==> src/rtl/idli_uart_trx_m.sv <==
// Full-duplex buffered UART: start bit, DATA_W data bits LSB first, stop bit.
// Per-direction FIFOs with valid/accept handshakes and sticky RX framing/overflow flags.
module idli_uart_trx_m #(
  parameter int unsigned DATA_W   = 8,
  parameter int unsigned CLK_DIV  = 16,
  parameter int unsigned TX_DEPTH = 4,
  parameter int unsigned RX_DEPTH = 4
) (
  input  logic              i_uart_gck,
  input  logic              i_uart_rst_n,
  input  logic [DATA_W-1:0] i_uart_tx_data,
  input  logic              i_uart_tx_vld,
  output logic              o_uart_tx_acp,
  output logic [DATA_W-1:0] o_uart_rx_data,
  output logic              o_uart_rx_vld,
  input  logic              i_uart_rx_acp,
  input  logic              i_uart_err_clr,
  output logic              o_uart_tx_busy,
  output logic              o_uart_rx_ferr,
  output logic              o_uart_rx_ovf,
  input  logic              i_uart_rx,
  output logic              o_uart_tx
);
  localparam int unsigned CNT_W = $clog2(CLK_DIV);
  localparam int unsigned IDX_W = $clog2(DATA_W + 1);
  localparam int unsigned TX_AW = $clog2(TX_DEPTH);
  localparam int unsigned RX_AW = $clog2(RX_DEPTH);
  localparam int unsigned TX_PW = TX_AW + 1;
  localparam int unsigned RX_PW = RX_AW + 1;
  localparam logic [CNT_W-1:0] CNT_BIT  = CNT_W'(CLK_DIV - 1);
  localparam logic [CNT_W-1:0] CNT_HALF = CNT_W'(CLK_DIV / 2 - 1);
  localparam logic [IDX_W-1:0] IDX_LAST = IDX_W'(DATA_W - 1);

  localparam logic [1:0] S_IDLE  = 2'd0;
  localparam logic [1:0] S_START = 2'd1;
  localparam logic [1:0] S_DATA  = 2'd2;
  localparam logic [1:0] S_STOP  = 2'd3;

  if (CLK_DIV < 4 || (CLK_DIV % 2) != 0) begin : g_chk_div
    $error("idli_uart_trx_m: CLK_DIV must be even and >= 4");
  end
  if (DATA_W < 5 || DATA_W > 9) begin : g_chk_dw
    $error("idli_uart_trx_m: DATA_W must be 5..9");
  end
  if (TX_DEPTH < 2 || (TX_DEPTH & (TX_DEPTH - 1)) != 0 ||
      RX_DEPTH < 2 || (RX_DEPTH & (RX_DEPTH - 1)) != 0) begin : g_chk_depth
    $error("idli_uart_trx_m: FIFO depths must be powers of two >= 2");
  end

  // TX FIFO: pointers carry a wrap bit so full and empty are distinguishable
  logic [DATA_W-1:0] tx_mem [TX_DEPTH];
  logic [TX_PW-1:0]  tx_wr, tx_rd, tx_wr_nxt, tx_rd_nxt;
  logic              tx_push, tx_pop, tx_empty;
  logic [DATA_W-1:0] tx_head;

  assign tx_push   = i_uart_tx_vld & o_uart_tx_acp;
  assign tx_empty  = (tx_wr == tx_rd);
  assign tx_head   = tx_mem[tx_rd[TX_AW-1:0]];
  assign tx_wr_nxt = tx_wr + TX_PW'(tx_push);
  assign tx_rd_nxt = tx_rd + TX_PW'(tx_pop);

  always_ff @(posedge i_uart_gck) begin
    if (tx_push) tx_mem[tx_wr[TX_AW-1:0]] <= i_uart_tx_data;
  end

  logic [1:0]        tx_state, tx_state_nxt;
  logic [CNT_W-1:0]  tx_cnt, tx_cnt_nxt;
  logic [IDX_W-1:0]  tx_idx, tx_idx_nxt;
  logic [DATA_W-1:0] tx_sh, tx_sh_nxt;
  logic              tx_bit_c;

  always_comb begin
    tx_state_nxt = tx_state;
    tx_cnt_nxt   = tx_cnt + CNT_W'(1);
    tx_idx_nxt   = tx_idx;
    tx_sh_nxt    = tx_sh;
    tx_pop       = 1'b0;
    case (tx_state)
      S_IDLE: begin
        tx_cnt_nxt = '0;
        if (!tx_empty) begin
          tx_pop       = 1'b1;
          tx_sh_nxt    = tx_head;
          tx_state_nxt = S_START;
        end
      end
      S_START: if (tx_cnt == CNT_BIT) begin
        tx_cnt_nxt   = '0;
        tx_idx_nxt   = '0;
        tx_state_nxt = S_DATA;
      end
      S_DATA: if (tx_cnt == CNT_BIT) begin
        tx_cnt_nxt = '0;
        tx_sh_nxt  = tx_sh >> 1;
        if (tx_idx == IDX_LAST) tx_state_nxt = S_STOP;
        else                    tx_idx_nxt   = tx_idx + IDX_W'(1);
      end
      S_STOP: if (tx_cnt == CNT_BIT) begin
        tx_cnt_nxt = '0;
        // back-to-back frames: next start bit follows the stop bit directly
        if (!tx_empty) begin
          tx_pop       = 1'b1;
          tx_sh_nxt    = tx_head;
          tx_state_nxt = S_START;
        end else begin
          tx_state_nxt = S_IDLE;
        end
      end
      default: tx_state_nxt = S_IDLE;
    endcase
  end

  always_comb begin
    tx_bit_c = 1'b1;
    case (tx_state)
      S_START: tx_bit_c = 1'b0;
      S_DATA:  tx_bit_c = tx_sh[0];
      default: tx_bit_c = 1'b1;
    endcase
  end

  always_ff @(posedge i_uart_gck or negedge i_uart_rst_n) begin
    if (!i_uart_rst_n) begin
      tx_state       <= S_IDLE;
      tx_cnt         <= '0;
      tx_idx         <= '0;
      tx_sh          <= '0;
      tx_wr          <= '0;
      tx_rd          <= '0;
      o_uart_tx      <= 1'b1;
      o_uart_tx_acp  <= 1'b1;
      o_uart_tx_busy <= 1'b0;
    end else begin
      tx_state       <= tx_state_nxt;
      tx_cnt         <= tx_cnt_nxt;
      tx_idx         <= tx_idx_nxt;
      tx_sh          <= tx_sh_nxt;
      tx_wr          <= tx_wr_nxt;
      tx_rd          <= tx_rd_nxt;
      o_uart_tx      <= tx_bit_c;
      o_uart_tx_acp  <= (tx_wr_nxt - tx_rd_nxt) != TX_PW'(TX_DEPTH);
      o_uart_tx_busy <= (tx_wr_nxt != tx_rd_nxt) || (tx_state_nxt != S_IDLE);
    end
  end

  // RX FIFO; fullness is taken from the current pointers so a same-cycle pop cannot admit a push
  logic [DATA_W-1:0] rx_mem [RX_DEPTH];
  logic [RX_PW-1:0]  rx_wr, rx_rd, rx_wr_nxt, rx_rd_nxt;
  logic              rx_push, rx_pop, rx_full;
  logic [DATA_W-1:0] rx_head_nxt;
  logic              rx_s1, rx_s2;

  logic [1:0]        rx_state, rx_state_nxt;
  logic [CNT_W-1:0]  rx_cnt, rx_cnt_nxt;
  logic [IDX_W-1:0]  rx_idx, rx_idx_nxt;
  logic [DATA_W-1:0] rx_sh, rx_sh_nxt;
  logic              rx_ferr_set, rx_ovf_set;

  assign rx_pop      = o_uart_rx_vld & i_uart_rx_acp;
  assign rx_full     = (rx_wr - rx_rd) == RX_PW'(RX_DEPTH);
  assign rx_wr_nxt   = rx_wr + RX_PW'(rx_push);
  assign rx_rd_nxt   = rx_rd + RX_PW'(rx_pop);
  assign rx_head_nxt = (rx_push && (rx_rd_nxt[RX_AW-1:0] == rx_wr[RX_AW-1:0])) ?
                       rx_sh : rx_mem[rx_rd_nxt[RX_AW-1:0]];

  always_ff @(posedge i_uart_gck) begin
    if (rx_push) rx_mem[rx_wr[RX_AW-1:0]] <= rx_sh;
  end

  always_comb begin
    rx_state_nxt = rx_state;
    rx_cnt_nxt   = rx_cnt + CNT_W'(1);
    rx_idx_nxt   = rx_idx;
    rx_sh_nxt    = rx_sh;
    rx_push      = 1'b0;
    rx_ferr_set  = 1'b0;
    rx_ovf_set   = 1'b0;
    case (rx_state)
      S_IDLE: begin
        rx_cnt_nxt = '0;
        if (!rx_s2) rx_state_nxt = S_START;
      end
      S_START: if (rx_cnt == CNT_HALF) begin
        rx_cnt_nxt   = '0;
        rx_idx_nxt   = '0;
        rx_state_nxt = rx_s2 ? S_IDLE : S_DATA;
      end
      S_DATA: if (rx_cnt == CNT_BIT) begin
        rx_cnt_nxt = '0;
        rx_sh_nxt  = {rx_s2, rx_sh[DATA_W-1:1]};
        if (rx_idx == IDX_LAST) rx_state_nxt = S_STOP;
        else                    rx_idx_nxt   = rx_idx + IDX_W'(1);
      end
      S_STOP: if (rx_cnt == CNT_BIT) begin
        rx_cnt_nxt   = '0;
        rx_state_nxt = S_IDLE;
        if (!rx_s2)       rx_ferr_set = 1'b1;
        else if (rx_full) rx_ovf_set  = 1'b1;
        else              rx_push     = 1'b1;
      end
      default: rx_state_nxt = S_IDLE;
    endcase
  end

  always_ff @(posedge i_uart_gck or negedge i_uart_rst_n) begin
    if (!i_uart_rst_n) begin
      rx_s1          <= 1'b1;
      rx_s2          <= 1'b1;
      rx_state       <= S_IDLE;
      rx_cnt         <= '0;
      rx_idx         <= '0;
      rx_sh          <= '0;
      rx_wr          <= '0;
      rx_rd          <= '0;
      o_uart_rx_data <= '0;
      o_uart_rx_vld  <= 1'b0;
      o_uart_rx_ferr <= 1'b0;
      o_uart_rx_ovf  <= 1'b0;
    end else begin
      rx_s1          <= i_uart_rx;
      rx_s2          <= rx_s1;
      rx_state       <= rx_state_nxt;
      rx_cnt         <= rx_cnt_nxt;
      rx_idx         <= rx_idx_nxt;
      rx_sh          <= rx_sh_nxt;
      rx_wr          <= rx_wr_nxt;
      rx_rd          <= rx_rd_nxt;
      o_uart_rx_data <= rx_head_nxt;
      o_uart_rx_vld  <= (rx_wr_nxt != rx_rd_nxt);
      o_uart_rx_ferr <= rx_ferr_set | (o_uart_rx_ferr & ~i_uart_err_clr);
      o_uart_rx_ovf  <= rx_ovf_set  | (o_uart_rx_ovf  & ~i_uart_err_clr);
    end
  end
endmodule

==> config.mk <==
export PLATFORM = ihp-sg13g2
export DESIGN_NAME = idli_uart_trx_m
export DESIGN_NICKNAME = d
export VERILOG_FILES = /design/src/rtl/idli_uart_trx_m.sv
export SDC_FILE = /design/constraint.sdc
export NUM_CORES = 1
export LEC_CHECK = 0
export ABC_AREA = 1
export BUFFER_PORTS_ARGS = -buffer_cell sg13g2_buf_2
export CORE_MARGIN = 20
export CORE_UTILIZATION = 60
export CTS_CLUSTER_SIZE = 8
export DETAILED_ROUTE_END_ITERATION = 8
export GPL_ROUTABILITY_DRIVEN = 0
export PLACE_DENSITY = 0.82
export SLEW_MARGIN = 20
export SYNTH_ARGS = -nofsm -noshare
export SYNTH_HDL_FRONTEND = slang
export SYNTH_SLANG_ARGS = --single-unit
export TNS_END_PERCENT = 50
==> constraint.sdc <==
create_clock -name i_uart_gck -period 3.77 [get_ports i_uart_gck]
set_clock_uncertainty 0.2 [all_clocks]
set_input_delay 0.754 -clock i_uart_gck [delete_from_list [all_inputs] [get_ports i_uart_gck]]
set_output_delay 0.754 -clock i_uart_gck [all_outputs]
set_load 0.005 [all_outputs]
==> reports/metrics.yaml, run 1 <==
grt_pass1_vias: 4599
drc_errors: 0
post-route-period-util: 0.465
switching_power_mw: 1.13
die_w_um: 173
die_area_um2: 29900
drt_iter0_drc: 261
timing.critical_path.required_ns: 3.87
cts.root.buffer_cell: "sg13g2_buf_4"
yosys-top-cells-area: "sg13g2_dfrbpq_1 (59%), sg13g2_o21ai_1 (11%), sg13g2_nand2_1 (7.3%), sg13g2_inv_1 (4.0%), sg13g2_nor2_1 (3.2%)"
drv_cap: 0
power_frac_comb: 0.220
grt_first_pass_wirelength_mm: 27.3
power.total_mw: 4.47
post-place-ws_ns: 1.62
globalRoute.totalOverflow: 0
die_height_um: 173
cts_max_level: 5
worst_pin_slew_ns: 0.238
worst_hold_class: "register to register"
cts_tree: "built"
seq_area_frac_synth: 0.592
netlist_area_um2: 10600
cts_made_buffers: 49
ir_worst_vdd_v: 0.00541
first_pass_iters: 4
rsz_0062_raised_after_global_routing: "false"
syn_area_per_cell_um2: 16.3
seq_power_share: 0.554
detail-route-antenna-nets: 0
critical_path.top_delay_family: "buffers and inverters"
synth_largest_type_area_fraction: 0.592
route.detailed.wl_per_inst_um: 20.7
yosys.cell_count.top_type: "sg13g2_dfrbpq_1"
ys_seq_elements: 128
port_buffers: 27
internal_power_mw: 3.34
synth_cells: 649
area_used_by_multi_input_combinational_logic_um2: 3690
cts.sink_count: 128
hold_viol_final: 0
final.setup.worst_slack_ns: 2.02
worstReg2RegStart: "rx_cnt[0]$_DFF_PN0_"
worstPathCellList: "buf_2 > nand3_1 > nand2_1 > buf_1 > buf_1 > o21ai_1 > o21ai_1 > nand2_1 > o21ai_1"
postSynth.topFlopCell: "sg13g2_dfrbpq_1"
r2r_setup_slack_ns: 2.06
setup.worst_path.start_class: "input pin"
grt_start_max_net_pins: 17
power.static_leakage_nw: 370
critPathCaptureType: "register"
finalNetCount: 827
io-pin-count: 28
layout_min_cycle_time_ns: 1.75
finalSetupViolations: 0
post_route_cells_drive_above_1_share: 0.109
worstSetupStartpoint: "i_uart_rx_acp"
netlist_top_cells_count: "sg13g2_dfrbpq_1 (128), sg13g2_o21ai_1 (125), sg13g2_nand2_1 (106), sg13g2_inv_1 (78), sg13g2_nor2_1 (47)"
report.final.slew_viol_count: 0
critPathMostFrequentCell: "sg13g2_o21ai_1"
violations: "max-fanout violations"
timing.setup.tns_ns: 0
slew-limit-headroom: 0.905
area.growth.synth_to_final_pct: 16.3
num_tap_cells: 0
critical_path_arrival_ns: 1.85
std_cell_rows: 34
antenna_found_initial: 0
hold-worst-slack_ns: 0.0698
netlist.top_cell.by_area: "sg13g2_dfrbpq_1"
fanout_violations: 1
insertion_delay_ns: 0.42
initial_utilization: 0.622
worst_hold_startpoint: "rx_idx[3]$_DFFE_PN0P_"
totalWireLength_mm: 16.8
timing.critical_path.buf_inv: 3
outcome: "finished, violations left"
ys_types: 25
critPathSlowestCell: "sg13g2_buf_1"
detailed_place_hpwl_mm: 12.3
clk_pin_slew_worst_paths_ns: 0.04
cts_buffer_depth: 3
yosysWarnings: 1
power_frac_clock: 0.226
vias: 4718
layout.filler_cells: 744
vias_per_std_cell: 5.82
sequential_cell_area_um2: 6270
placeableCoreArea_um2: 17000
crit_fanout: 8
switching_share: 0.253
cp_slowest_stage_delay_ns: 0.21
max_freq_mhz: 571
worstSetupPathType: "input pin to register"
power.density_cell_area_nw_per_um2: 364
num_antenna_cells: 0
grt_usage: 0.0759
==> cells in the final DEF, fill, tap and decap left out <==
master	synthesis	routed
sg13g2_nor2b_2	2	2
sg13g2_inv_1	78	78
sg13g2_nor2_1	47	47
sg13g2_nor2b_1	4	4
sg13g2_o21ai_1	125	125
sg13g2_dlygate4sd3_1	0	1
sg13g2_xnor2_1	17	17
sg13g2_a221oi_1	3	3
sg13g2_nand3_1	26	26
sg13g2_buf_8	0	16
sg13g2_nand4_1	4	4
sg13g2_buf_4	0	33
sg13g2_dfrbpq_1	128	128
sg13g2_xor2_1	4	4
sg13g2_nand2_1	106	106
sg13g2_buf_2	8	27
sg13g2_a21o_1	1	1
sg13g2_tiehi	1	64
sg13g2_a22oi_1	2	2
sg13g2_mux2_1	1	1
sg13g2_a21oi_1	31	31
sg13g2_nand2_2	8	8
sg13g2_and2_1	1	1
sg13g2_nand2b_1	20	20
sg13g2_nor2_2	2	2
sg13g2_buf_1	17	47
sg13g2_nor3_1	11	11
sg13g2_or2_1	2	2
==> power groups by stage <==
| stage | Sequential (mW) | Clock [mW] | Combinational, mW |
|---|---|---|---|
| after floorplan | 2.45 | 0 | 0.733 |
| after global placement | 2.48 | 0 | 0.918 |
| after detailed placement | 2.50 | 0 | 0.968 |
| after CTS | 2.48 | 1.02 | 0.984 |
| after global routing | 2.50 | 1.08 | 1.12 |
| final | 2.48 | 1.01 | 0.986 |
==> area by class of cell <==
cell class	instances	area share
Timing Repair Buffer	75	0.0490
Sequential cell	128	0.510
Inverter	78	0.0345
Tie cell	64	0.0378
Clock buffer	49	0.0696
Multi-Input combinational cell	417	0.300
==> state kept, by name, summed over array words and instances, names as in the netlist <==
signal	flops
rx_wr	3
o_uart_tx	1
rx_cnt	4
tx_idx	4
rx_rd	3
o_uart_tx_busy	1
tx_mem	32
tx_cnt	4
rx_idx	4
rx_sh	8
o_uart_rx_vld	1
o_uart_rx_ovf	1
tx_wr	3
rx_mem	32
rx_state	2
rx_s1	1
rx_s2	1
o_uart_tx_acp	1
o_uart_rx_ferr	1
tx_rd	3
tx_sh	8
o_uart_rx_data	8
tx_state	2
==> metal layers <==
layer   global-route usage  routed length (µm)  up-vias
Metal5                   0                   0        -
Metal4                   0                 583        0
Metal3               0.107                6550      125
Metal2               0.209                9630     2117
Metal1                   -                   -     2476
==> final timing paths <==
check	to	cells past startpoint
setup / recovery	o_uart_rx_data[7]$_DFF_PN0_	9
hold / removal	rx_idx[3]$_DFFE_PN0P_	2
setup reg to reg	rx_mem[1][5]$_DFFE_PP_	10
hold reg to reg	rx_idx[3]$_DFFE_PN0P_	2
max in group asynchronous	rx_cnt[1]$_DFF_PN0_	4
min in group asynchronous	tx_cnt[2]$_DFF_PN0_	1
==> logic make-up (layout without fill, tap and decap cells) <==
| kind of cell | Yosys count | in the layout | synth area share |
|---|---|---|---|
| and+or+nand+nor | 233 | 233 | 0.177 |
| muxes | 1 | 1 | 0.00171 |
| other | 1 | 64 | 0.000686 |
| DFF | 128 | 128 | 0.592 |
| AOI/OAI and AO/OA | 162 | 162 | 0.141 |
| xor gates and xnor gates | 21 | 21 | 0.0288 |
| buffers and inverters | 103 | 202 | 0.0586 |
==> worst reg2reg max path, delay by kind of cell, from the launching register on <==
| family | cells | stage delay [ns] |
|---|---|---|
| and+or+nand+nor | 7 | 0.69 |
| AOI/OAI and AO/OA | 1 | 0.15 |
| buffers and inverters | 2 | 0.31 |
| DFF | 1 | 0.21 |
==> what timing repair did <==
item                      in CTS  in global routing
setup buffers                  0                  0
hold buffers                   1                  0
hold endpoints to repair       1                  0
resized for setup              0                  0
==> metrics by stage <==
stage	util	cells	cell area [µm²]
CTS	0.723	811	12300
detailed placement	0.671	761	11400
global placement	0.671	761	11400
floorplan	-	712	11000
global route	0.723	811	12300
finish	0.723	811	12300
Power figures use the tool's default switching activity.
==> inputs of run 2 (changes only) <==
ABC_AREA = 0   (was 1)
CORE_UTILIZATION = 54   (was 60)
PLACE_DENSITY = 0.78   (was 0.82)
clock period = 1.4 ns   (was 3.77 ns; I/O delays follow)
==> reports/metrics.yaml, run 2 <==
cts_tree: "built"
std_cell_rows: 36
post_route_cells_drive_above_1_share: 0.174
area.growth.synth_to_final_pct: 27.8
cts_max_level: 5
io-pin-count: 28
grt_start_max_net_pins: 17
dp.cells: 578
yosys.cell_count.top_type: "sg13g2_dfrbpq_1"
totalWireLength_mm: 16.1
timing.critical_path.buf_inv: 1
drt_iter0_drc: 164
netlist.top_cell.by_area: "sg13g2_dfrbpq_1"
synth_cells: 459
power.static_leakage_nw: 465
postLayoutCoreUtil: 0.714
ys_seq_elements: 128
fanout_violations: 1
drv_cap: 0
critPathSlowestCell: "sg13g2_dfrbpq_1"
worst_pin_slew_ns: 0.291
postSynth.topFlopCell: "sg13g2_dfrbpq_1"
internal_power_mw: 11.6
rsz_0062_raised_after_global_routing: "true"
crit_fanout: 3
outcome: "finished, violations left"
die_area_um2: 32600
yosysWarnings: 1
worstSetupPathType: "register to register"
die_w_um: 180
post-route-cell-area_um2: 13600
power.density_cell_area_nw_per_um2: 1080
cp_slowest_stage_delay_ns: 0.18
detail-route-antenna-nets: 0
layout_min_cycle_time_ns: 1.45
vias: 3833
report.final.slew_viol_count: 0
final.setup.worst_slack_ns: -0.0490
port_buffers: 27
globalRoute.totalOverflow: 0
cts.sink_count: 128
switching_share: 0.207
power.total_mw: 14.7
layout.cells.non_filler: 657
mostFrequentLayoutCell: "sg13g2_dfrbpq_1"
netlist_top_cells_count: "sg13g2_dfrbpq_1 (128), sg13g2_mux2_1 (93), sg13g2_buf_1 (26), sg13g2_o21ai_1 (23)"
yosys-top-cells-area: "sg13g2_dfrbpq_1 (59%), sg13g2_mux2_1 (16%), sg13g2_mux4_1 (5.7%), sg13g2_xnor2_1 (2.6%), sg13g2_o21ai_1 (2.0%)"
critical_path_arrival_ns: 1.49
clk_pin_slew_worst_paths_ns: 0.02
power_frac_comb: 0.223
antenna_found_initial: 0
finalNetCount: 673
seq_power_share: 0.456
max_freq_mhz: 690
timing.critical_path.required_ns: 1.44
placedInstanceArea_um2: 11700
setup.worst_path.start_class: "register"
worst_hold_class: "input pin to register"
placeableCoreArea_um2: 19100
finalSetupViolations: 4
netlist_area_um2: 10700
ys_types: 30
post-route-period-util: 1.04
ir_worst_vdd_v: 0.0109
violations: "max-fanout violations, negative setup slack"
r2r_setup_slack_ns: -0.05
power_frac_clock: 0.321
most_used_cells_in_the_layout_excluding_fill_and_tap_cells: "sg13g2_dfrbpq_1 (122), sg13g2_mux2_1 (93), sg13g2_tiehi (64), sg13g2_buf_1 (58), sg13g2_buf_8 (43)"
seq_area_frac_synth: 0.589
syn_area_per_cell_um2: 23.2
cts.root.buffer_cell: "sg13g2_buf_8"
vias_per_std_cell: 5.83
hold_viol_final: 0
synth_largest_type_area_fraction: 0.589
insertion_delay_ns: 0.37
critical_path.top_delay_family: "simple AND/OR/NAND/NOR gates"
slew-limit-headroom: 0.884
first_pass_iters: 4
grt_first_pass_wirelength_mm: 25.9
route.detailed.wl_per_inst_um: 24.5
switching_power_mw: 3.04
drc_errors: 0
num_antenna_cells: 0
initial_utilization: 0.559
grt_usage: 0.0681
cts_made_buffers: 49
cts_buffer_depth: 3
detailed_place_hpwl_mm: 10.7
grt_pass1_vias: 4093
num_tap_cells: 0
critPathCaptureType: "register"
die_height_um: 180
worstPathCellList: "nand3_1 > nor4_2 > buf_2 > nand4_1 > xnor2_1 > xor2_1 > nand3b_1"
post-place-ws_ns: -0.0324
-- run 2: routing by layer --
| layer | track usage | wire length, µm | vias up |
|---|---|---|---|
| Metal1 | - | - | 2064 |
| Metal2 | 0.187 | 9530 | 1718 |
| Metal3 | 0.0964 | 6280 | 51 |
| Metal4 | 0 | 280 | 0 |
| Metal5 | 0 | 0 | - |
-- run 2: power by group through the flow --
| stage | clock, mW | sequential (mW) | combinational, mW |
|---|---|---|---|
| detailed placement | 0 | 6.74 | 3.12 |
| floorplan | 0 | 6.58 | 2.47 |
| global placement | 0 | 6.70 | 3.04 |
| finish | 4.71 | 6.69 | 3.28 |
| global route | 4.94 | 6.77 | 3.54 |
| CTS | 4.75 | 6.71 | 3.17 |
-- run 2: final cells by class --
cell class                 instances  area (µm²)
multi-input combinational        277        4010
clock buffer                      49        1500
inverter                          17        92.5
tie                               64         464
fill                             754        5460
sequential                       128        6280
timing repair buffer             122        1260
-- run 2: per-stage QoR --
step           hold slack, ns  setup TNS (ns)
6_report               0.0267         -0.0546
3_5_place_dp          -0.0158          -0.243
5_1_grt                0.0279           -3.35
3_3_place_gp          -0.0151               0
4_1_cts                0.0178         -0.0450
2_1_floorplan         -0.0164          -0.192
-- run 2: kinds of logic after synthesis --
group,share of synthesized area
muxes,0.216
buffers and inverters,0.0365
AOI/OAI and AO/OA,0.0392
and+or+nand+nor,0.0799
DFF,0.589
other,0.000681
xor gates and xnor gates,0.0395
-- run 2: worst min-delay path, delay by kind of cell --
family        cells  cell delay (ns)
buf+inv           1             0.06
simple gates      2             0.13
xor+xnor          1             0.08
-- run 2: final timing paths --
check / end / start / cells past startpoint
min in group asynchronous: rx_rd[0]$_DFF_PN0_ / i_uart_rst_n / 2
hold / removal: tx_wr[2]$_DFF_PN0_ / i_uart_tx_vld / 4
max in group asynchronous: rx_sh[0]$_DFFE_PN0P_ / i_uart_rst_n / 5
hold reg to reg: rx_idx[3]$_DFFE_PN0P_ / rx_idx[3]$_DFFE_PN0P_ / 1
setup reg to reg: o_uart_rx_vld$_DFF_PN0_ / rx_cnt[1]$_DFF_PN0_ / 7
setup / recovery: o_uart_rx_vld$_DFF_PN0_ / rx_cnt[1]$_DFF_PN0_ / 7
-- run 2: timing repair --
action | 4_1_cts | 5_1_grt
endpoints found under the setup margin | 10 | 57
hold endpoints to repair | 37 | 0
resized for setup | 2 | 17
setup buffers | 0 | 18
pin swaps | 0 | 9
hold buffers | 12 | 0
